==> config.mk <==
export PLATFORM = asap7
export DESIGN_NAME = apb_req_arbiter
export DESIGN_NICKNAME = d
export VERILOG_FILES = /design/src/rtl/apb_req_arbiter.sv
export SDC_FILE = /design/constraint.sdc
export NUM_CORES = 1
export LEC_CHECK = 0
export BUFFER_PORTS_ARGS = -buffer_cell BUFx3_ASAP7_75t_R
export CORE_ASPECT_RATIO = 1.5
export CORE_MARGIN = 1.2
export CORE_UTILIZATION = 44
export CORNER = TC
export DETAILED_ROUTE_END_ITERATION = 16
export GPL_ROUTABILITY_DRIVEN = 1
export GPL_TIMING_DRIVEN = 0
export HOLD_SLACK_MARGIN = 5.0
export PLACE_DENSITY = 0.82
export SLEW_MARGIN = 20
export SYNTH_ARGS = -nofsm -noshare
export SYNTH_HDL_FRONTEND = slang
export SYNTH_SLANG_ARGS = --single-unit
==> constraint.sdc <==
# times in ps, capacitances in fF
create_clock -name PCLK -period 290 [get_ports PCLK]
set_input_delay 29 -clock PCLK [delete_from_list [all_inputs] [get_ports PCLK]]
set_output_delay 29 -clock PCLK [all_outputs]
set_load 10 [all_outputs]
==> src/rtl/apb_req_arbiter.sv <==
// ---------------------------------------------------------------------------
// apb_req_arbiter
//
// Round-robin arbiter that multiplexes NREQ request channels onto one APB
// master command port. A winner is chosen in IDLE, its command is registered
// and held while the bus transfer runs (BUSY), and a one-cycle DONE state
// reports completion back to the winner before the pointer advances.
//
// Parameters
//   NREQ     number of requesters (2..8)
//   TIMEOUT  watchdog limit in PCLK cycles (2..255), used only when the
//            APB_ARB_TIMEOUT_EN macro is defined
//
// Optional feature
//   `define APB_ARB_TIMEOUT_EN  adds an 8-bit BUSY-cycle watchdog; on expiry
//                               the transfer is finished with err=1, rdata=0.
//
// Ports
//   PCLK, PRESET          clock, asynchronous active-high reset
//   req/req_write         per-requester request level and direction
//   req_addr/req_wdata    per-requester address/data, 32 bits per requester
//   gnt, done             one-hot grant and one-cycle completion pulse
//   rdata, err            result of the last completed transfer
//   SWRITE/SADDR/SWDATA   command presented to the APB master
//   transfer              high while a transfer is in progress
//   PSEL/PENABLE/PREADY/PSLVERR/PRDATA  monitored APB bus signals
// ---------------------------------------------------------------------------
module apb_req_arbiter #(
    parameter int NREQ    = 4,
    parameter int TIMEOUT = 16
) (
    input  logic               PCLK,
    input  logic               PRESET,
    input  logic [NREQ-1:0]    req,
    input  logic [NREQ-1:0]    req_write,
    input  logic [NREQ*32-1:0] req_addr,
    input  logic [NREQ*32-1:0] req_wdata,
    output logic [NREQ-1:0]    gnt,
    output logic [NREQ-1:0]    done,
    output logic [31:0]        rdata,
    output logic               err,
    output logic               SWRITE,
    output logic [31:0]        SADDR,
    output logic [31:0]        SWDATA,
    output logic               transfer,
    input  logic               PSEL,
    input  logic               PENABLE,
    input  logic               PREADY,
    input  logic               PSLVERR,
    input  logic [31:0]        PRDATA
);

    localparam int PW = $clog2(NREQ);

    if (NREQ < 2 || NREQ > 8) begin : g_bad_nreq
        $error("apb_req_arbiter: NREQ must be in 2..8");
    end
    if (TIMEOUT < 2 || TIMEOUT > 255) begin : g_bad_timeout
        $error("apb_req_arbiter: TIMEOUT must be in 2..255");
    end

    typedef enum logic [1:0] {
        IDLE = 2'd0,
        BUSY = 2'd1,
        DONE = 2'd2
    } state_t;

    state_t          state_reg;
    state_t          state_next;
    logic [PW-1:0]   ptr_reg;
    logic [PW-1:0]   gidx_reg;
    logic [PW-1:0]   win_idx;
    logic            win_valid;
    logic            complete;
    logic            timeout;
    logic [NREQ-1:0] gnt_reg;
    logic            swrite_reg;
    logic [31:0]     saddr_reg;
    logic [31:0]     swdata_reg;
    logic [31:0]     rdata_reg;
    logic            err_reg;

    logic [31:0]     addr_arr  [NREQ];
    logic [31:0]     wdata_arr [NREQ];

    genvar gi;
    generate
        for (gi = 0; gi < NREQ; gi++) begin : g_unpack
            assign addr_arr[gi]  = req_addr[gi*32 +: 32];
            assign wdata_arr[gi] = req_wdata[gi*32 +: 32];
        end
    endgenerate

    assign complete = PSEL & PENABLE & PREADY;

    // Round-robin pick: scan from ptr upward with wrap. Iterating the offset
    // from high to low lets the smallest offset (closest to ptr) win.
    always_comb begin
        win_valid = 1'b0;
        win_idx   = '0;
        for (int k = NREQ - 1; k >= 0; k--) begin
            logic [PW:0] cand;
            cand = {1'b0, ptr_reg} + (PW+1)'(k);
            if (cand >= (PW+1)'(NREQ)) begin
                cand = cand - (PW+1)'(NREQ);
            end
            if (req[cand[PW-1:0]]) begin
                win_valid = 1'b1;
                win_idx   = cand[PW-1:0];
            end
        end
    end

`ifdef APB_ARB_TIMEOUT_EN
    // Held at zero outside BUSY so it always starts from zero on BUSY entry;
    // in BUSY cycle k it holds k-1, so expiry ends BUSY after TIMEOUT cycles.
    logic [7:0] cnt_reg;

    always_ff @(posedge PCLK or posedge PRESET) begin
        if (PRESET) begin
            cnt_reg <= '0;
        end else if (state_reg != BUSY) begin
            cnt_reg <= '0;
        end else begin
            cnt_reg <= cnt_reg + 8'd1;
        end
    end

    assign timeout = (cnt_reg == 8'(TIMEOUT - 1));
`else
    assign timeout = 1'b0;
`endif

    always_ff @(posedge PCLK or posedge PRESET) begin
        if (PRESET) begin
            state_reg <= IDLE;
        end else begin
            state_reg <= state_next;
        end
    end

    always_comb begin
        state_next = state_reg;
        case (state_reg)
            IDLE:    if (win_valid) state_next = BUSY;
            BUSY:    if (complete || timeout) state_next = DONE;
            DONE:    state_next = IDLE;
            default: state_next = IDLE;
        endcase
    end

    always_ff @(posedge PCLK or posedge PRESET) begin
        if (PRESET) begin
            ptr_reg    <= '0;
            gidx_reg   <= '0;
            gnt_reg    <= '0;
            swrite_reg <= 1'b0;
            saddr_reg  <= '0;
            swdata_reg <= '0;
            rdata_reg  <= '0;
            err_reg    <= 1'b0;
        end else begin
            case (state_reg)
                IDLE: begin
                    if (win_valid) begin
                        gidx_reg   <= win_idx;
                        gnt_reg    <= NREQ'(1) << win_idx;
                        swrite_reg <= req_write[win_idx];
                        saddr_reg  <= addr_arr[win_idx];
                        swdata_reg <= wdata_arr[win_idx];
                    end
                end
                BUSY: begin
                    // A real completion takes priority over a coincident
                    // watchdog expiry.
                    if (complete) begin
                        rdata_reg <= swrite_reg ? 32'd0 : PRDATA;
                        err_reg   <= PSLVERR;
                    end else if (timeout) begin
                        rdata_reg <= 32'd0;
                        err_reg   <= 1'b1;
                    end
                end
                DONE: begin
                    gnt_reg <= '0;
                    ptr_reg <= (gidx_reg == PW'(NREQ - 1)) ? '0 : gidx_reg + PW'(1);
                end
                default: ;
            endcase
        end
    end

    assign gnt      = gnt_reg;
    assign done     = (state_reg == DONE) ? gnt_reg : '0;
    assign transfer = (state_reg == BUSY);
    assign SWRITE   = swrite_reg;
    assign SADDR    = saddr_reg;
    assign SWDATA   = swdata_reg;
    assign rdata    = rdata_reg;
    assign err      = err_reg;

endmodule

==> results.cfg, run 1 <==
[synth]
yosysWarnings = 1
syn_avg_cell_area_um2 = 0.142
syn_inst = 756
ys_seq_elements = 108
synth_cell_types = 29
ys_seq_area_share_pct = 38.0
synth_area_um2 = 108

[clock_network]
clk_path_buf_depth = 2
cts_buffers = 9
numClockSinks = 108
clkLatencyLatePin_ps = 72
htreeDepth = 3
clkTransAtPathRegs_ps = 36
cts_tree = done
ctsRootBufferMaster = BUFx4

[routing]
dr.pass1.iters = 4
drt-total-wl_um = 4260
drtIter0Drc = 429
via_per_inst = 7.29
antenna_left = 0
vias = 11913
drc = 0
wl_per_cell_um = 2.61

[floorplan]
die_w_um = 15.2
fp-row-count = 70
core_area_um2 = 240
dieArea_um2 = 327
io_pins = 409
start_util_pct = 44.9
die_h_um = 21.6

[worst_setup_path]
crit_slowest_cell = DFFASRHQNx1
critPathKind = flop to flop
reg2reg_slack_ps = -3
cp_max_fo = 10
start_kind = flop
cp.required_ps = 344
end_kind = flop
path_common_cell = AO32x1
max_stage_delay_ps = 66
arrival_ps = 348
worstPathCellList = BUFx6f, NAND2x2, AO32x1, AO32x1, BUFx2, AO221x1, OA22x2

[placement]
dpl.cell_count = 1412
gp_congestion = 0.585
dp_hpwl_um = 3110
io_buffers = 407

[sta]
worst_pin_slew_ps = 105
rsz0062_at_grt = true
clock.fmax_ghz = 3.41
finalHoldViolations = 0
finalSetupViolCount = 26
worst_hold_slack_ps = 13.4
finalCriticalPeriod_ps = 293
final.period_utilization_pct = 101
maxSlewHeadroom_pct = 67.3
fin_worst_skew_ps = 5.98
slew_violations = 0
setup_ws_ps = -3.39

[final_layout]
layout_common_cells = BUFx3, BUFx2, OA211x2, INVx1
final_nets = 1792
fillers = 1121
regArea_um2 = 40.9
layout_commonest_cell = BUFx3
drive_gt1_share_pct = 67.5
area_delta_synth_final_pct = 58.2
layout.cells.non_filler = 1635
antenna_cells = 0
multi_input_area_um2 = 52.5

[outcome]
violations = setup timing
status = finished with violations

[power]
ir_drop_mv = 7.37
p_leak_nw = 141
power_density_nw_per_um2 = 23000

[global_route]
grt_pass1_vias = 11112
overflow = 0
grt_pass1_wl_um = 6170
grt_usage_pct = 15.3
grt_max_degree = 39

[worst_hold_path]
hold_class = primary input to flop

[run]
drv_cap = 0
layout make-up:
class | instances | share of cell area (%)
clock buffers | 11 | 0.779
repair buffers | 616 | 30.2
well taps | 140 | 2.40
plain buffers | 89 | 5.42
multi-input cells | 444 | 30.8
tie cells | 108 | 2.77
clock inverters | 5 | 0.582
inverters | 114 | 3.00
flip-flops and latches | 108 | 24.0
kinds of logic (layout without fill, tap and decap cells):
| kind of cell | count (synthesis) | after routing | synth area share, % |
|---|---|---|---|
| simple gates | 52 | 52 | 4.62 |
| flops | 108 | 108 | 38.0 |
| compound gates | 391 | 391 | 44.0 |
| other cells | 1 | 108 | 0.0406 |
| xor+xnor | 1 | 1 | 0.149 |
| buf+inv | 203 | 835 | 13.1 |
where the power goes:
| part | leakage [nW] | switching [W] | internal, W |
|---|---|---|---|
| Clock | 2.43 | 0.000168 | 0.0000983 |
| Sequential | 18.9 | 0.0000702 | 0.000754 |
| Combinational | 119 | 0.00166 | 0.00116 |
critical path: cells and delay by family, from the launching register on:
family | cells | cell delay, ps
AND/OR/NAND/NOR | 1 | 17
AO/OA/AOI/OAI | 4 | 123
flip-flops | 1 | 66
buffers and inverters | 2 | 69
cells in the mapped netlist:
library cell / n / area [um2]
NOR2x1: 2 / 0.175
OAI21x1: 3 / 0.350
NAND2x2: 2 / 0.292
NAND3x2: 1 / 0.292
BUFx2: 54 / 3.94
AO21x1: 41 / 3.59
AND2x2: 1 / 0.0875
TIEHIx1: 1 / 0.0437
XOR2x2: 1 / 0.160
OA211x2: 134 / 15.6
AO221x1: 66 / 9.62
BUFx12f: 6 / 1.57
DFFASRHQNx1: 108 / 40.9
BUFx3: 9 / 0.787
OR3x2: 1 / 0.102
INVx5: 1 / 0.102
OR2x2: 2 / 0.175
AOI211x1: 1 / 0.175
OR2x6: 1 / 0.175
BUFx6f: 16 / 2.33
AO32x1: 3 / 0.350
BUFx4f: 4 / 0.467
OA21x2: 74 / 7.55
NAND2x1: 4 / 0.350
AOI221x1: 1 / 0.204
INVx1: 113 / 4.94
AND3x1: 38 / 3.32
AO22x2: 3 / 0.437
OA22x2: 65 / 9.48
worst paths after layout:
kind	start	end	depth (start not counted)
max in group asynchronous	PRESET	SWDATA[1]	6
setup / recovery	ptr_reg[0]	SWDATA[16]	7
hold / removal	req_wdata[40]	SWDATA[8]	4
hold reg to reg	rdata[0]	rdata[0]	2
min in group asynchronous	PRESET	rdata[27]	5
setup reg to reg	ptr_reg[0]	SWDATA[16]	7
metrics by stage:
stage / setup TNS (ps) / setup WS (ps) / total power [W] / cell area (um2) / utilization, %
after floorplan: 0 / 12.4 / 0.00294 / 112 / -
after global placement: -236 / -12.2 / 0.00355 / 152 / 63.4
after detailed placement: -350 / -15.5 / 0.00357 / 153 / 63.7
after CTS: 0 / 0.292 / 0.00389 / 170 / 70.9
after global routing: -135 / -5.69 / 0.00401 / 170 / 71.0
final: -34.2 / -3.39 / 0.00391 / 170 / 71.0
layer usage:
layer,wire (um),global-route usage [%],vias up
M7,0,0,-
M6,6,0,0
M5,403,8.22,7
M4,622,6.11,307
M3,2050,31.9,1247
M2,1180,28.8,6152
M1,-,-,4200
timing repair:
action,4_1_cts,5_1_grt
hold endpoints to repair,136,0
hold buffers,203,0
setup buffers,3,1
resized for setup,3,5
pin swaps,0,0
setup endpoints to repair,61,53
Power figures use the tool's default switching activity.
==> run 2, diff against run 1 <==
Settings changed: CAP_MARGIN set to 5, CORE_MARGIN 1.2 to 1.5.
==> run 2 against run 1 <==
The flow now finishes without violations. Clock power is 2% lower. Die area is 6.8% higher. Clock skew is 0.57 ps lower. Via count is 1.1% higher. Hold slack worse by 1.3 ps. Global-route usage is 0.82 points lower. Non-clock buffer count is 4 higher. Register-to-register slack better by 6 ps. Sequential cell count stayed put. Critical path type unchanged.
==> results.cfg, run 2 (same netlist as run 1, synthesis figures left out) <==
[final_layout]
multi_input_area_um2 = 52.5
layout_commonest_cell = BUFx3
antenna_cells = 0
layout.cells.non_filler = 1639
final_nets = 1796
layout_common_cells = BUFx3, BUFx2, OA211x2, INVx1
fillers = 1109
regArea_um2 = 40.9
final_core_util_pct = 71.0
area_delta_synth_final_pct = 59.0
drive_gt1_share_pct = 67.7

[power]
power_density_nw_per_um2 = 22900
p_sw_w = 0.00192
ir_drop_mv = 6.32
p_int_w = 0.00201
p_leak_nw = 142
seqPwrFrac_pct = 21.0
clkPwrFrac_pct = 6.7
combinationalPowerShare_pct = 72.3
power_switching_share_pct = 48.8

[worst_setup_path]
reg2reg_to = SADDR[6]
start_kind = flop
worstReg2RegStart = ptr_reg[0]
cp.required_ps = 358
worst_r2r_path_depth = 8
cp_max_fo = 10
critPathKind = flop to flop
reg2reg_slack_ps = 2
end_kind = flop
arrival_ps = 356

[clock_network]
cts_tree = done
clk_path_buf_depth = 2
ctsRootBufferMaster = BUFx4
numClockSinks = 108
cts_buffers = 9
clkLatencyLatePin_ps = 72
htreeDepth = 3
clkTransAtPathRegs_ps = 37

[sta]
fin_worst_skew_ps = 5.41
worst_hold_slack_ps = 12.1
finalSetupViolCount = 0
finalHoldViolations = 0
finalCriticalPeriod_ps = 288
slew_violations = 0
maxSlewHeadroom_pct = 53.7
worst_pin_slew_ps = 148
rsz0062_at_grt = true
clock.fmax_ghz = 3.48
final.period_utilization_pct = 99.2
setup_ws_ps = 2.41

[floorplan]
io_pins = 409
die_w_um = 15.8
fp-row-count = 70
start_util_pct = 44.7
core_area_um2 = 241
dieArea_um2 = 349
die_h_um = 22.2

[outcome]
status = finished, final reports clean

[worst_hold_path]
whs_path_depth = 4
hold_class = primary input to flop
min_to = SWDATA[15]
hp-start = req_wdata[111]

[routing]
drtIter0Drc = 472
vias = 12046
m3_length_um = 2060
m2_length_um = 1170
wl_per_cell_um = 2.65
via_per_inst = 7.35
antenna_left = 0
route.m4.wl_um = 688
dr.pass1.iters = 4
drc = 0
drt-total-wl_um = 4350

[placement]
gp_congestion = 0.579
dpl.cell_count = 1412
dp_slack_ps = -16.6
dp_hpwl_um = 3220
io_buffers = 407

[run]
drv_cap = 0

[global_route]
overflow = 0
grt_pass1_vias = 11146
grt_max_degree = 40
grt_pass1_wl_um = 6230
grt_usage_pct = 14.5
==> run 2: cell types whose count changed in the layout (fill, tap and decap cells not counted), moves of 2 or more <==
cell,before,now
BUFx3,424,432
BUFx2,252,245
BUFx10,2,0
BUFx4f,4,6
==> run 2: per-stage QoR <==
step | instance area [um2] | total power [W] | TNS (ps)
after floorplan | 112 | 0.00294 | 0
after global placement | 152 | 0.00355 | -411
after detailed placement | 153 | 0.00357 | -489
after CTS | 170 | 0.00389 | 0
after global routing | 171 | 0.00402 | -17.0
final | 171 | 0.00393 | 0
==> run 2: layer usage <==
layer | vias up | track usage, %
M5 | 2 | 7.98
M1 | 4208 | -
M2 | 6193 | 27.9
M6 | 0 | 0
M7 | - | 0
M4 | 311 | 5.77
M3 | 1332 | 29.4
==> run 2: worst max path at each step <==
stage            startpoint    endpoint  slack [ps]  cells after the start
2_1_floorplan  state_reg[1]    rdata[0]          12                      6
4_1_cts          ptr_reg[0]  SWDATA[26]           2                      8
6_report         ptr_reg[0]    SADDR[6]           2                      8
3_5_place_dp     ptr_reg[0]   SWDATA[6]         -17                      7
5_1_grt          ptr_reg[0]  SWDATA[22]          -2                      8
3_3_place_gp     ptr_reg[0]  SWDATA[24]         -15                      7
==> run 2: critical path: stages (launching register included) <==
cell	delay, ps
DFFASRHQNx1	66
BUFx6f	25
NAND2x2	12
OA211x2	45
BUFx6f	26
BUFx6f	22
OA211x2	33
OA21x2	25
OA22x2	26
==> run 2: power groups by stage <==
| stage | combinational, W | sequential, W | clock (W) |
|---|---|---|---|
| finish | 0.00284 | 0.000826 | 0.000261 |
| global placement | 0.00271 | 0.000839 | 0 |
| floorplan | 0.00210 | 0.000832 | 0 |
| CTS | 0.00280 | 0.000823 | 0.000262 |
| detailed placement | 0.00273 | 0.000840 | 0 |
| global route | 0.00291 | 0.000834 | 0.000273 |
==> run 2: repair_timing <==
item                                    in CTS  in global routing
gates cloned                                 0                  1
hold buffers                               202                  1
resized for setup                            6                 14
endpoints found under the hold margin      131                  1
setup buffers                                3                  4
endpoints found under the setup margin      47                 54
==> run 2: area by class of cell <==
class	count	area share, %
clock inverter	7	0.878
sequential	108	23.9
multi-input combinational	444	30.7
tap	140	2.39
timing repair buffer	620	30.3
buffer	89	5.53
tie	108	2.76
inverter	114	2.99
clock buffer	9	0.537
==> run 3, diff against run 2 <==
Settings changed: CORE_ASPECT_RATIO 1.5 to not set.
==> run 3 against run 2 <==
Global-route usage is 0.096 points lower. Combinational power about the same. First-iteration DRC count down 2.1%. Setup slack gained 2.1 ps. Hold slack worse by 2.6 ps. Register-to-register slack improved by 2 ps. Sequential share of layout area rose by 0.11 points. Final cell count shrank 1.7%. Non-clock buffer count down 2. Clock-buffer cell count up 1. Largest power group unchanged.
==> results.cfg, run 3 (same netlist as run 1, synthesis figures left out) <==
[outcome]
status = finished, final reports clean

[final_layout]
regArea_um2 = 40.9
layout_common_cells = BUFx3, BUFx2, OA211x2, INVx1
antenna_cells = 0
fillers = 1164
layout_commonest_cell = BUFx3
final_core_util_pct = 70.9
multi_input_area_um2 = 52.5
drive_gt1_share_pct = 67.5
area_delta_synth_final_pct = 58.2
layout.cells.non_filler = 1611
final_nets = 1794

[floorplan]
core_area_um2 = 240
die_w_um = 18.6
io_pins = 409
start_util_pct = 44.8
fp-row-count = 57
die_h_um = 18.6
dieArea_um2 = 347

[clock_network]
clkTransAtPathRegs_ps = 39
numClockSinks = 108
ctsRootBufferMaster = BUFx4
clkLatencyLatePin_ps = 71
cts_tree = done
htreeDepth = 3
clk_path_buf_depth = 2
cts_buffers = 9

[worst_setup_path]
crit_start = ptr_reg[1]
worst_r2r_path_depth = 8
reg2reg_to = SADDR[10]
cp_max_fo = 10
start_kind = flop
arrival_ps = 352
cp.required_ps = 357
cp-endpoint = SADDR[10]
reg2reg_slack_ps = 5
worstReg2RegStart = ptr_reg[1]
critPathKind = flop to flop
end_kind = flop

[global_route]
grt_pass1_wl_um = 6210
grt_usage_pct = 14.4
grt_max_degree = 45
overflow = 0
grt_pass1_vias = 11008

[placement]
io_buffers = 407
dpl.cell_count = 1386
dp_hpwl_um = 3200
gp_congestion = 0.587

[sta]
maxSlewHeadroom_pct = 70.8
worst_pin_slew_ps = 93.5
rsz0062_at_grt = true
finalHoldViolations = 0
final.setup.tns_ps = 0
finalSetupViolCount = 0
final.period_utilization_pct = 98.4
clock.fmax_ghz = 3.50
fin_worst_skew_ps = 6.02
finalCriticalPeriod_ps = 285
slew_violations = 0

[run]
drv_cap = 0

[routing]
drtIter0Drc = 462
drt-total-wl_um = 4340
wl_per_cell_um = 2.69
dr.pass1.iters = 4
antenna_left = 0
vias = 11882
via_per_inst = 7.38
drc = 0

[power]
p_leak_nw = 142
ir_drop_mv = 10.4
power_density_nw_per_um2 = 23000

[worst_hold_path]
hold_class = primary input to asynchronous set/reset pin
## run 3: final cells by class
class                           instances  area share (%)
Timing Repair Buffer                  618            30.4
Multi-Input combinational cell        444            30.8
Tap cell                              114            1.95
Clock inverter                          6           0.779
Sequential cell                       108            24.0
Buffer                                 89            5.56
Inverter                              114            3.00
Tie cell                              108            2.77
Clock buffer                           10           0.642
## run 3: power breakdown
| part | internal, W | switching, W |
|---|---|---|
| logic | 0.00117 | 0.00165 |
| clock network | 0.0000850 | 0.000175 |
| registers | 0.000754 | 0.0000710 |
## run 3: worst min-delay path by stage
stage / to / slack [ps] / startpoint / cells past startpoint
floorplan: err / 40 / PSLVERR / 1
global placement: err / 55 / PSLVERR / 2
detailed placement: state_reg[0] / 43 / PRESET / 2
CTS: err / 10 / PRESET / 5
global route: SWDATA[30] / 7 / req_wdata[126] / 4
finish: err / 9 / PRESET / 5
## run 3: worst max-delay path: stages, from the launching register on
cell         delay [ps]
DFFASRHQNx1          64
BUFx6f               24
OAI21x1              11
AO221x1              40
BUFx6f               27
BUFx4f               24
OA211x2              37
OA21x2               24
OA22x2               26
## run 3: what timing repair did
action	CTS	global route
cloned	0	2
endpoints found under the setup margin	43	89
hold buffers	202	0
setup buffers	1	4
pin swaps	0	1
gates resized for setup	2	15
endpoints found under the hold margin	126	0
## run 3: per-layer routing
| layer | wire length (um) | vias to the layer above | global-route usage, % | part of all wire, % |
|---|---|---|---|---|
| M7 | 0 | - | 0 | 0 |
| M6 | 0 | 0 | 0 | 0 |
| M5 | 438 | 0 | 8.18 | 10 |
| M4 | 651 | 299 | 5.74 | 15 |
| M3 | 1960 | 1170 | 27.8 | 45 |
| M2 | 1290 | 6209 | 29.3 | 30 |
| M1 | - | 4204 | - | - |
## run 3: through the flow
step	hold slack [ps]	power (W)	setup slack, ps	area, um2
global route	7.41	0.00401	-0.900	170
CTS	10.5	0.00388	0.111	169
floorplan	39.7	0.00294	12.4	112
detailed placement	43.3	0.00357	-5.44	152
finish	9.48	0.00391	4.53	170
global placement	54.9	0.00355	-2.89	151
